$ cat config.mk
export PLATFORM = asap7
export DESIGN_NAME = fifo_wr_arbiter
export DESIGN_NICKNAME = d
export VERILOG_FILES = /design/src/rtl/fifo_wr_arbiter.sv
export SDC_FILE = /design/constraint.sdc
export NUM_CORES = 1
export LEC_CHECK = 0
export ABC_AREA = 1
export BUFFER_PORTS_ARGS = -buffer_cell BUFx2_ASAP7_75t_R
export CORE_AREA = 1 1 8.8 12.9
export CORNER = BC
export DETAILED_ROUTE_END_ITERATION = 7
export DIE_AREA = 0 0 9.8 13.9
export PLACE_DENSITY = 0.41
export SLEW_MARGIN = 25
export SYNTH_ARGS = -nofsm -noshare
export SYNTH_HDL_FRONTEND = slang
export SYNTH_SLANG_ARGS = --single-unit
$ cat constraint.sdc
# times in ps, capacitances in fF
create_clock -name CLK -period 390 [get_ports CLK]
set_clock_uncertainty 20 [all_clocks]
set_input_delay 39 -clock CLK [delete_from_list [all_inputs] [get_ports CLK]]
set_output_delay 39 -clock CLK [all_outputs]
set_load 2 [all_outputs]
$ cat src/rtl/fifo_wr_arbiter.sv
// Write-side arbiter for the TX FIFO: round-robin between a 2-byte ALU result
// and a 1-byte register-file result, serialised onto the FIFO write port.
module fifo_wr_arbiter #(
  parameter int DATA_WIDTH = 8,
  parameter int CNT_WIDTH  = 8
) (
  input  logic                      CLK,
  input  logic                      RST,
  input  logic                      ALU_VLD,
  input  logic [2*DATA_WIDTH-1:0]   ALU_OUT,
  output logic                      ALU_RDY,
  input  logic                      RF_VLD,
  input  logic [DATA_WIDTH-1:0]     RF_DATA,
  output logic                      RF_RDY,
  input  logic                      FULL,
  output logic [DATA_WIDTH-1:0]     WR_DATA,
  output logic                      W_INC,
  output logic                      BUSY,
  output logic [CNT_WIDTH-1:0]      WR_CNT,
  output logic [1:0]                state_dbg
);

  typedef enum logic [1:0] {
    IDLE  = 2'd0,
    WR_LO = 2'd1,
    WR_HI = 2'd2,
    WR_RF = 2'd3
  } state_t;

  state_t                  state;
  state_t                  state_nxt;
  logic [2*DATA_WIDTH-1:0] hold;
  logic                    last;
  logic                    grant_alu;
  logic                    grant_rf;

  // Handshake: a producer raises VLD with stable data and holds it until its
  // RDY pulse; RDY is high for the one cycle after the capture edge, and VLD is
  // only looked at in IDLE, so the producer may drop or replace it during RDY.
  always_comb begin
    grant_alu = 1'b0;
    grant_rf  = 1'b0;
    if (state == IDLE) begin
      grant_alu = ALU_VLD && (!RF_VLD || last);
      grant_rf  = RF_VLD && (!ALU_VLD || !last);
    end
  end

  always_ff @(posedge CLK or posedge RST) begin
    if (RST) begin
      state <= IDLE;
    end else begin
      state <= state_nxt;
    end
  end

  always_comb begin
    state_nxt = state;
    case (state)
      IDLE: begin
        if (grant_alu) begin
          state_nxt = WR_LO;
        end else if (grant_rf) begin
          state_nxt = WR_RF;
        end
      end
      WR_LO:   if (W_INC) state_nxt = WR_HI;
      WR_HI:   if (W_INC) state_nxt = IDLE;
      WR_RF:   if (W_INC) state_nxt = IDLE;
      default: state_nxt = IDLE;
    endcase
  end

  // FULL gates the write in the same cycle; state and data simply hold.
  always_comb begin
    W_INC   = 1'b0;
    WR_DATA = '0;
    case (state)
      WR_LO, WR_RF: begin
        W_INC   = !FULL;
        WR_DATA = hold[DATA_WIDTH-1:0];
      end
      WR_HI: begin
        W_INC   = !FULL;
        WR_DATA = hold[2*DATA_WIDTH-1:DATA_WIDTH];
      end
      default: begin
        W_INC   = 1'b0;
        WR_DATA = '0;
      end
    endcase
    BUSY      = (state != IDLE);
    state_dbg = state;
  end

  // last resets to 1 so the ALU wins the first tie after reset.
  always_ff @(posedge CLK or posedge RST) begin
    if (RST) begin
      hold    <= '0;
      last    <= 1'b1;
      ALU_RDY <= 1'b0;
      RF_RDY  <= 1'b0;
    end else begin
      ALU_RDY <= grant_alu;
      RF_RDY  <= grant_rf;
      if (grant_alu) begin
        hold <= ALU_OUT;
        last <= 1'b0;
      end else if (grant_rf) begin
        hold <= {{DATA_WIDTH{1'b0}}, RF_DATA};
        last <= 1'b1;
      end
    end
  end

  always_ff @(posedge CLK or posedge RST) begin
    if (RST) begin
      WR_CNT <= '0;
    end else if (W_INC) begin
      WR_CNT <= WR_CNT + {{(CNT_WIDTH-1){1'b0}}, 1'b1};
    end
  end

endmodule

==> metrics.md, run 1 <==
| Metric | Value |
|---|---|
| Status | complete, no violations |
| CP Capture Type | primary output |
| Setup tns final | 0 ps |
| Worst hold path startpoint | FULL |
| Post-route ant nets | 0 |
| Pwr Density | roughly 21000 nW/um^2 |
| Rows | 43 |
| Nets | around 290 |
| First-pass GRT wire length | 834 um |
| Antenna diode count | 0 |
| Highest clock rate | 4030 MHz |
| Sink Count | 29 |
| Via density | 4.73 |
| I/O pins | between 50 and 60 |
| Filler cells | 513 |
| Die Ht | 13.9 um |
| Fraction of registers with async set or reset after synthesis | between 90% and 100% |
| Register Area | 11.0 sq um |
| Avg Cell Area, Syn | 0.148 sq um |
| Area of the multi-input gates | 9.21 sq um |
| Total grt overflow | 0 |
| Worst R2R Path Depth | 6 |
| Xor/xnor share of the synthesized area | between 4 and 5% |
| Worst hold path depth | 3 |
| Top-count cell post-synth | INVx1 |
| Post-synthesis sequential area ratio | 49.5% |
| RSZ-0062 raised after global routing | no |
| CTS H-tree depth | 2 |
| Core Area | 89.7 sq um |
| Clock buffer depth | 2 |
| Seq cells post-synth | 29 |
| Synth Flop Type | DFFASRHQNx1 |
| Largest net degree at the start of global routing | 21 |
| Count of final setup violators | 0 |
| Crit share post-route | 63.6% |
| Post-CTS Setup Bufs | 0 |
| Die X-Extent | 9.80 um |
| Critical Setup Path Class | reg -> out |
| Port bufs | 50 |
| Remaining DRCs | 0 |
| Worst EP required | ~330 ps |
| Worst slew margin | 62.2% |
| WL per Instance | 1.49 um |
| Starting Density | roughly a quarter |
| Hold Violations, Final | 0 |
| Type of the worst min-delay path | in -> reg |
| Pin slew with the least headroom to its limit | 121 ps |
| Root buffer cell | BUFx4 |
| Clock latency on the worst-skew pair | 40 ps |
| Synth top area share | roughly half |
| Critical path peak fanout | 10 |
| Static Leak | around 13 nW |
| Complex-gate fraction of the synthesized area | 22.8% |
| Final core occ | 35.6% |
| Pre-antenna DRT Iters | 3 |
| GRT Overall Usage | 4.96% |
| Post-Route WL | 510 um |
| CTS tree | done |
| Synth Instances | 150 |
| Post-synthesis simple-gate area fraction | between 10% and 20% |
| Most frequent cells after synthesis | 32 x INVx1, 29 x DFFASRHQNx1, 16 x AO22x1 |
| Total CTS buffers | 5 |
| WP data arrival | 189 ps |
| Hold Crit Endpoint | state_dbg[0]$_DFFE_PP0P_ |
| Max-slew violations | 0 |
| Yosys top cell by area | DFFASRHQNx1 |
| Top cells by area, synth | DFFASRHQNx1 49%, AO22x1 9.4%, AOI21x1 7.3% |
| HPWL Detailed | 393 um |
| Proportion of layout cells with a drive suffix above 1 | 37.0% |
| CTS Hold Bufs | 24 |
| Resized cells post-CTS | 0 |
| Peak supply drop | between 3000 and 4000 uV |
| Largest family of logic cells by synthesized area | compound AO/OA/AOI/OAI gates |
| Adder-Cell Fraction of Synth Area | 0% |
| Synthesis-to-layout area growth | 43.5% |
| Max-cap violations | 0 |
| Startpoint types | register |
| Fin crit period | 248 ps |
| Placer Congestion | 0.508 |
| Reg clk slew, reported paths | about 15 ps |
| Unique cell type count in the Yosys netlist | 21 |
| R2r endpoint | hold[3]$_DFFE_PP0P_ |
| Starting DRT DRC Count | 17 |
| Crit Reg-Reg Startpoint | state_dbg[0]$_DFFE_PP0P_ |
| Ys Warns | 1 |
| Via count | 1623 |
| R2R Setup Slk | 175 ps |
| Vias in the first global route | 1723 |
| Cell Area, Synth | 22.2 sq um |
| Die ar. | 136 sq um |
-- power breakdown --
group          total [mW]  switching [mW]  internal [mW]
clock              0.0870          0.0403         0.0466
sequential          0.224          0.0298          0.194
combinational       0.353           0.193          0.160
total               0.664           0.263          0.401
-- worst max path at each step --
stage / start / to / slack [ps]
finish: state_dbg[0]$_DFFE_PP0P_ / WR_DATA[7] / 142
global route: state_dbg[0]$_DFFE_PP0P_ / WR_DATA[7] / 135
CTS: state_dbg[0]$_DFFE_PP0P_ / WR_DATA[7] / 142
detailed placement: state_dbg[0]$_DFFE_PP0P_ / state_dbg[1]$_DFFE_PP0P_ / 185
global placement: state_dbg[0]$_DFFE_PP0P_ / state_dbg[1]$_DFFE_PP0P_ / 187
floorplan: state_dbg[0]$_DFFE_PP0P_ / WR_DATA[0] / 211
-- area by class of cell --
| cell class | instances | share of cell area [%] |
|---|---|---|
| Multi-Input combinational cell | 81 | 28.9 |
| Timing Repair Buffer | 75 | 17.2 |
| Inverter | 35 | 4.98 |
| Tie cell | 29 | 3.98 |
| Sequential cell | 29 | 34.5 |
| Tap cell | 86 | 7.86 |
| Clock buffer | 7 | 2.38 |
| Clock inverter | 1 | 0.229 |
-- state kept, by name (all words and copies together) (netlist names) --
register and flops:
ALU_RDY 1, last 1, state_dbg 2, WR_CNT 8
RF_RDY 1, hold 16
-- metrics by stage --
| stage | hold WS [ps] | area [sq um] | power [mW] | worst slack (ps) | std cells |
|---|---|---|---|---|---|
| after detailed placement | 20.0 | 29.3 | 0.557 | 185 | 311 |
| final | 0.572 | 31.9 | 0.664 | 142 | 343 |
| after CTS | 1.10 | 31.9 | 0.672 | 142 | 343 |
| after floorplan | 18.2 | 23.4 | 0.478 | 211 | 178 |
| after global placement | 20.3 | 29.3 | 0.557 | 187 | 311 |
| after global routing | 0.654 | 31.9 | 0.697 | 135 | 343 |
-- placed cells by master, fill, tap and decap left out, types with 2 or more instances in the layout --
master	count
BUFx2	75
INVx1	32
DFFASRHQNx1	29
TIEHIx1	29
AO22x1	16
AOI21x1	14
NOR2x1	13
NAND2x1	12
OAI21x1	10
XOR2x2	5
BUFx4	5
AND2x2	3
INVx3	2
AO21x1	2
NAND3x1	2
INVx2	2
-- routing by layer --
layer | part of all wire [%] | wire (um) | global-route usage, %
M4 | 5.7 | 29 | 1.86
M2 | 38 | 195 | 10.2
M3 | 50 | 253 | 9.87
M6 | 0 | 0 | 0
M7 | 0 | 0 | 0
M5 | 6.3 | 32 | 2.41
-- kinds of logic (layout without fill, tap and decap cells) --
kind of cell	Yosys count	count (layout)
other	1	29
DFF	29	29
xor gates and xnor gates	6	6
AOI/OAI and AO/OA	42	42
and+or+nand+nor	33	33
buffers and inverters	39	118
-- worst max-delay path, stage by stage (launching register included) --
cell and delay (ps):
DFFASRHQNx1 57, INVx2 22, NOR2x1 23, AO22x1 28
BUFx2 16
Note: power is estimated with default switching activity, not from simulation.
==> run 2: changes to the inputs <==
- ABC_AREA: 1 -> 0
- CORE_AREA: 1 1 8.8 12.9 -> 1 1 8.7 12.7
- DIE_AREA: 0 0 9.8 13.9 -> 0 0 9.7 13.7
- PLACE_DENSITY: 0.41 -> 0.43
- clock period: 390 -> 200 ps (I/O delays scaled with it)
==> run 2 against run 1 <==
The run now ends with negative setup slack unresolved. Die area shrank 2.4%. Combinational power grew 120%. Cell count grew 17%.
==> metrics.md, run 2 <==
| Metric | Value |
|---|---|
| Status | finished, violations left |
| Failing checks | negative setup slack |
| Antenna diode count | 0 |
| Adder-Cell Fraction of Synth Area | 0% |
| Fraction of registers with async set or reset after synthesis | 100% |
| Pwr Density | 38600 nW/um^2 |
| Final worst slack | -0.594 ps |
| Post-route ant nets | 0 |
| Ys Warns | 1 |
| Starting Density | 24.1% |
| Top reg by flops | hold |
| R2r endpoint | hold[6]$_DFFE_PP0P_ |
| Unique cell type count in the Yosys netlist | 25 |
| Total CTS buffers | 5 |
| Sink Count | 29 |
| CP Capture Type | primary output |
| Via density | 4.73 |
| R2R Setup Slk | 0.6 ps |
| Via count | between 1500 and 2000 |
| First-pass GRT wire length | 884 um |
| Crit share post-route | 100% |
| Peak supply drop | a little under 9000 uV |
| P_sw | 0.520 mW |
| Max-slew violations | 0 |
| Die ar. | around 130 sq um |
| Core Area | 89.0 sq um |
| Seq cells post-synth | 29 |
| Synth Flop Type | DFFASRHQNx1 |
| Comb power frac | between 50% and 60% |
| Placer Congestion | 0.493 |
| Hold Violations, Final | 0 |
| Nets | 344 |
| Type of the worst min-delay path | in -> async |
| Xor/xnor share of the synthesized area | 4.62% |
| Avg Cell Area, Syn | 0.155 sq um |
| Starting DRT DRC Count | 40 |
| Clock latency on the worst-skew pair | 40 ps |
| Synth Instances | 138 |
| Pre-CTS setup slack | 5.49 ps |
| Synthesis-to-layout area growth | 73.4% |
| Fin crit period | 201 ps |
| Pin slew with the least headroom to its limit | 33.8 ps |
| Crit Reg-Reg Startpoint | state_dbg[1]$_DFFE_PP0P_ |
| Flop pwr share | 32.1% |
| Complex-gate fraction of the synthesized area | 23.7% |
| Die Ht | 13.7 um |
| GRT Overall Usage | 5.28% |
| Sw Share | 36.3% |
| Proportion of layout cells with a drive suffix above 1 | roughly 56% |
| CTS tree | done |
| Port bufs | 50 |
| Worst R2R Path Depth | 7 |
| Static Leak | 17.7 nW |
| Reg clk slew, reported paths | 15 ps |
| Largest family of logic cells by synthesized area | compound AO/OA/AOI/OAI gates |
| Top-count cell post-synth | DFFASRHQNx1 |
| Clock share of power | 14.6% |
| Remaining DRCs | 0 |
| Total grt overflow | 0 |
| Largest net degree at the start of global routing | 13 |
| Count of final setup violators | 5 |
| Worst slew margin | between 80% and 90% |
| Startpoint types | register |
| WL per Instance | 1.38 um |
| Worst EP required | 160 ps |
| Filler cells | 492 |
| Vias in the first global route | 1936 |
| WHS | ~2.6 ps |
| Pre-antenna DRT Iters | 2 |
| Setup tns final | -1.87 ps |
| Synth top area share | 51.3% |
| Commonest cells after routing, fill and taps aside | 121 x BUFx2, 29 x DFFASRHQNx1, 29 x TIEHIx1 |
| I/O pins | 51 |
| WP data arrival | 161 ps |
| Post-synthesis simple-gate area fraction | 11.5% |
| Critical Setup Path Class | reg -> out |
| Most frequent cells after synthesis | 29 x DFFASRHQNx1, 24 x INVx1, 11 x OR3x1 |
| Clock buffer depth | 2 |
| Max-cap violations | 0 |
| Largest register FFs | 16 |
| Die X-Extent | 9.70 um |
| Rows | 43 |
| Commonest non-fill, non-tap cell in the layout | BUFx2 |
| HPWL Detailed | 387 um |
| Internal power | 0.913 mW |
| Post-Route WL | 555 um |
| CTS H-tree depth | 2 |
| Post-synthesis sequential area ratio | 51.3% |
| Yosys top cell by area | DFFASRHQNx1 |
| Cell Area, Synth | 21.4 sq um |
| RSZ-0062 raised after global routing | yes |
| Highest clock rate | 4990 MHz |
| Root buffer cell | BUFx4 |
| Top cells by area, synth | DFFASRHQNx1 51%, OAI21x1 5.4%, AO22x1 4.9% |
| Critical path peak fanout | 5 |
==> run 2: worst max path at each step <==
stage,cells past startpoint,to,slack [ps],startpoint
after floorplan,8,hold[0]$_DFFE_PP0P_,8,state_dbg[0]$_DFFE_PP0P_
after global placement,4,WR_CNT[7]$_DFFE_PP0P_,5,state_dbg[1]$_DFFE_PP0P_
after detailed placement,4,WR_CNT[7]$_DFFE_PP0P_,5,state_dbg[1]$_DFFE_PP0P_
after CTS,4,WR_DATA[4],-3,state_dbg[1]$_DFFE_PP0P_
after global routing,4,WR_DATA[4],-6,state_dbg[1]$_DFFE_PP0P_
final,4,WR_DATA[3],-0.6,state_dbg[1]$_DFFE_PP0P_
==> run 2: power groups by stage <==
stage | Combinational, mW | Clock, mW | Sequential (mW)
2_1_floorplan | 0.473 | 0 | 0.455
3_3_place_gp | 0.645 | 0 | 0.468
3_5_place_dp | 0.645 | 0 | 0.468
4_1_cts | 0.758 | 0.214 | 0.462
5_1_grt | 0.805 | 0.221 | 0.469
6_report | 0.764 | 0.209 | 0.460
==> run 2: kinds of logic (layout without fill, tap and decap cells) <==
family | count (synthesis) | after routing
XOR/XNOR | 6 | 6
buffers and inverters | 33 | 183
AO/OA/AOI/OAI | 42 | 42
other | 1 | 29
flip-flops | 29 | 29
AND/OR/NAND/NOR | 27 | 27
==> run 2: repair_timing <==
action	in CTS	in global routing
hold buffers	79	0
hold endpoints to repair	27	0
setup buffers	6	2
pin swaps	5	5
resized for setup	18	3
gates cloned	2	1
endpoints found under the setup margin	10	13
==> run 2: layout make-up <==
cell class / instances / area, sq um / area share [%]
clock buffers: 8 / 1.05 / 2.82
inverters: 26 / 1.28 / 3.45
multi-input cells: 75 / 8.54 / 23.0
flip-flops and latches: 29 / 11.0 / 29.6
well taps: 86 / 2.51 / 6.75
tie cells: 29 / 1.27 / 3.41
repair buffers: 147 / 11.4 / 30.7
repair inverters: 2 / 0.131 / 0.353
==> run 2: per-stage QoR <==
step	area [sq um]	cells	util (%)	total power, mW
final	37.2	402	41.8	1.43
after global routing	37.2	402	41.8	1.49
after CTS	36.9	399	41.4	1.43
after detailed placement	29.1	304	32.7	1.11
after global placement	29.1	304	32.7	1.11
after floorplan	22.7	166	-	0.927
==> run 2: worst max-delay path, cell delays in order, from the launching register on <==
cell         delay [ps]
DFFASRHQNx1          52
BUFx3                22
OR3x1                23
OAI21x1               7
BUFx3                15
==> run 2: per-layer routing <==
layer	global-route usage, %	routed length (um)
M7	0	0
M6	0	0
M5	2.67	27
M4	1.89	32
M3	11.6	298
M2	9.51	195
==> run 3: changes to the inputs <==
- RECOVER_POWER: default -> 50
==> run 3 against run 2 <==
The flow still finishes with violations (negative setup slack). Register-to-register slack about the same. Sequential share of layout area about the same. Sequential cell count unchanged. Sequential power about the same. Global-route usage unchanged. Worst setup slack about the same. Count of clock-buffer cells in the layout unchanged. First-iteration DRC count unchanged. Cell count unchanged. Fmax unchanged.
==> metrics.md, run 3 (same netlist as run 2, synthesis figures left out) <==
| Metric | Value |
|---|---|
| Status | finished, violations left |
| Failing checks | negative setup slack |
| Post-route ant nets | 0 |
| Crit share post-route | 100% |
| Critical path peak fanout | 5 |
| Die Ht | 13.7 um |
| Max-slew violations | 0 |
| Core Area | 89.0 sq um |
| Antenna diode count | 0 |
| Via count | roughly 1900 |
| Final worst slack | -0.594 ps |
| Cells after DPL | 304 |
| Highest clock rate | roughly 5000 MHz |
| Root buffer cell | BUFx4 |
| Origin of the worst setup path | state_dbg[1]$_DFFE_PP0P_ |
| Die X-Extent | 9.70 um |
| Post-Place Cell Area | 29.1 sq um |
| Clock latency on the worst-skew pair | 40 ps |
| Count of final setup violators | 5 |
| First-pass GRT wire length | 884 um |
| Commonest non-fill, non-tap cell in the layout | BUFx2 |
| Type of the worst min-delay path | in -> async |
| Rows | 43 |
| Total CTS buffers | 5 |
| RSZ-0062 raised after global routing | yes |
| Proportion of layout cells with a drive suffix above 1 | ~56% |
| End of the critical path | WR_DATA[3] |
| Static Leak | 17.7 nW |
| Non-Filler Instances | 402 |
| Placer Congestion | 0.493 |
| Largest net degree at the start of global routing | 13 |
| Starting Density | 24.1% |
| Worst R2R Path Depth | 7 |
| Worst EP required | 160 ps |
| Register Area | 11.0 sq um |
| Fin crit period | around 200 ps |
| R2r endpoint | hold[6]$_DFFE_PP0P_ |
| Startpoint types | register |
| Sink Count | 29 |
| WP data arrival | 161 ps |
| Commonest cells after routing, fill and taps aside | 123 x BUFx2, 29 x DFFASRHQNx1, 29 x TIEHIx1 |
| Total grt overflow | 0 |
| Crit Reg-Reg Startpoint | state_dbg[1]$_DFFE_PP0P_ |
| Hold Violations, Final | 0 |
| Max-cap violations | 0 |
| Filler cells | 492 |
| R2R Setup Slk | 0.6 ps |
| Area of the multi-input gates | 8.54 sq um |
| Die ar. | about 130 sq um |
| Port bufs | 50 |
| Top reg by flops | hold |
| CTS tree | done |
| Reg clk slew, reported paths | 14 ps |
| Via density | approximately 4.7 |
| Largest register FFs | 16 |
| WL per Instance | between 1 and 1.5 um |
| HPWL Detailed | 387 um |
| CTS H-tree depth | 2 |
| GRT Overall Usage | 5.28% |
| Pin slew with the least headroom to its limit | roughly 40 ps |
| Nets | 344 |
| Design area | ~37 sq um |
| Vias in the first global route | 1936 |
| Pwr Density | 38600 nW/um^2 |
| Peak supply drop | 8880 uV |
| Worst slew margin | 87.7% |
| CP Capture Type | primary output |
| Clock buffer depth | 2 |
| Synthesis-to-layout area growth | 73.2% |
| Pwr Total | approximately 1.4 mW |
| Pre-antenna DRT Iters | 2 |
| I/O pins | 51 |
| Final core occ | 41.7% |
| Remaining DRCs | 0 |
| Critical Setup Path Class | reg -> out |
| Post-Route WL | 555 um |
| Starting DRT DRC Count | 40 |
==> run 3: worst min path at each step <==
stage / endpoint / slack, ps
after floorplan: state_dbg[1]$_DFFE_PP0P_ / 2
after global placement: hold[11]$_DFFE_PP0P_ / 15
after detailed placement: hold[10]$_DFFE_PP0P_ / 15
after CTS: hold[15]$_DFFE_PP0P_ / 3
after global routing: RF_RDY$_DFF_PP0_ / 6
final: WR_CNT[1]$_DFFE_PP0P_ / 5
==> run 3: timing repair <==
item / in CTS / in global routing
gates resized for setup: 18 / 3
pin swaps: 5 / 5
hold buffers: 79 / 0
setup buffers: 6 / 2
gates cloned: 2 / 1
setup endpoints to repair: 10 / 13
endpoints found under the hold margin: 27 / 0
==> run 3: routing by layer <==
metal / global-route usage [%] / wire length, um / part of all wire [%] / vias up
M1: - / - / - / 777
M2: 9.51 / 196 / 35 / 1015
M3: 11.6 / 298 / 54 / 82
M4: 1.89 / 32 / 5.8 / 28
M5: 2.67 / 27 / 4.9 / 0
M6: 0 / 0 / 0 / 0
M7: 0 / 0 / 0 / -
==> run 3: power breakdown <==
group / switching (mW) / leakage, nW / internal [mW]
clock network: 0.0765 / 0.881 / 0.133
registers: 0.0862 / 3.36 / 0.374
logic: 0.357 / 13.5 / 0.407
==> run 3: critical path: stages (launching register included) <==
cell and delay, ps:
DFFASRHQNx1 52, BUFx3 22, OR3x1 23, OAI21x1 7, BUFx3 15
==> run 3: cell type report <==
class / instances / area share (%)
timing repair buffer: 147 / 30.6
sequential: 29 / 29.6
multi-input combinational: 75 / 23.0
tap: 86 / 6.75
inverter: 26 / 3.45
tie: 29 / 3.41
clock buffer: 8 / 2.83
timing repair inverter: 2 / 0.353
==> run 3: per-stage QoR <==
stage,hold WS (ps),setup TNS [ps],setup WS [ps]
after floorplan,2.30,0,7.80
after global placement,15.3,0,5.25
after detailed placement,15.5,0,5.49
after CTS,3.22,-14.8,-3.09
after global routing,5.60,-47.4,-5.78
final,4.95,-1.86,-0.594
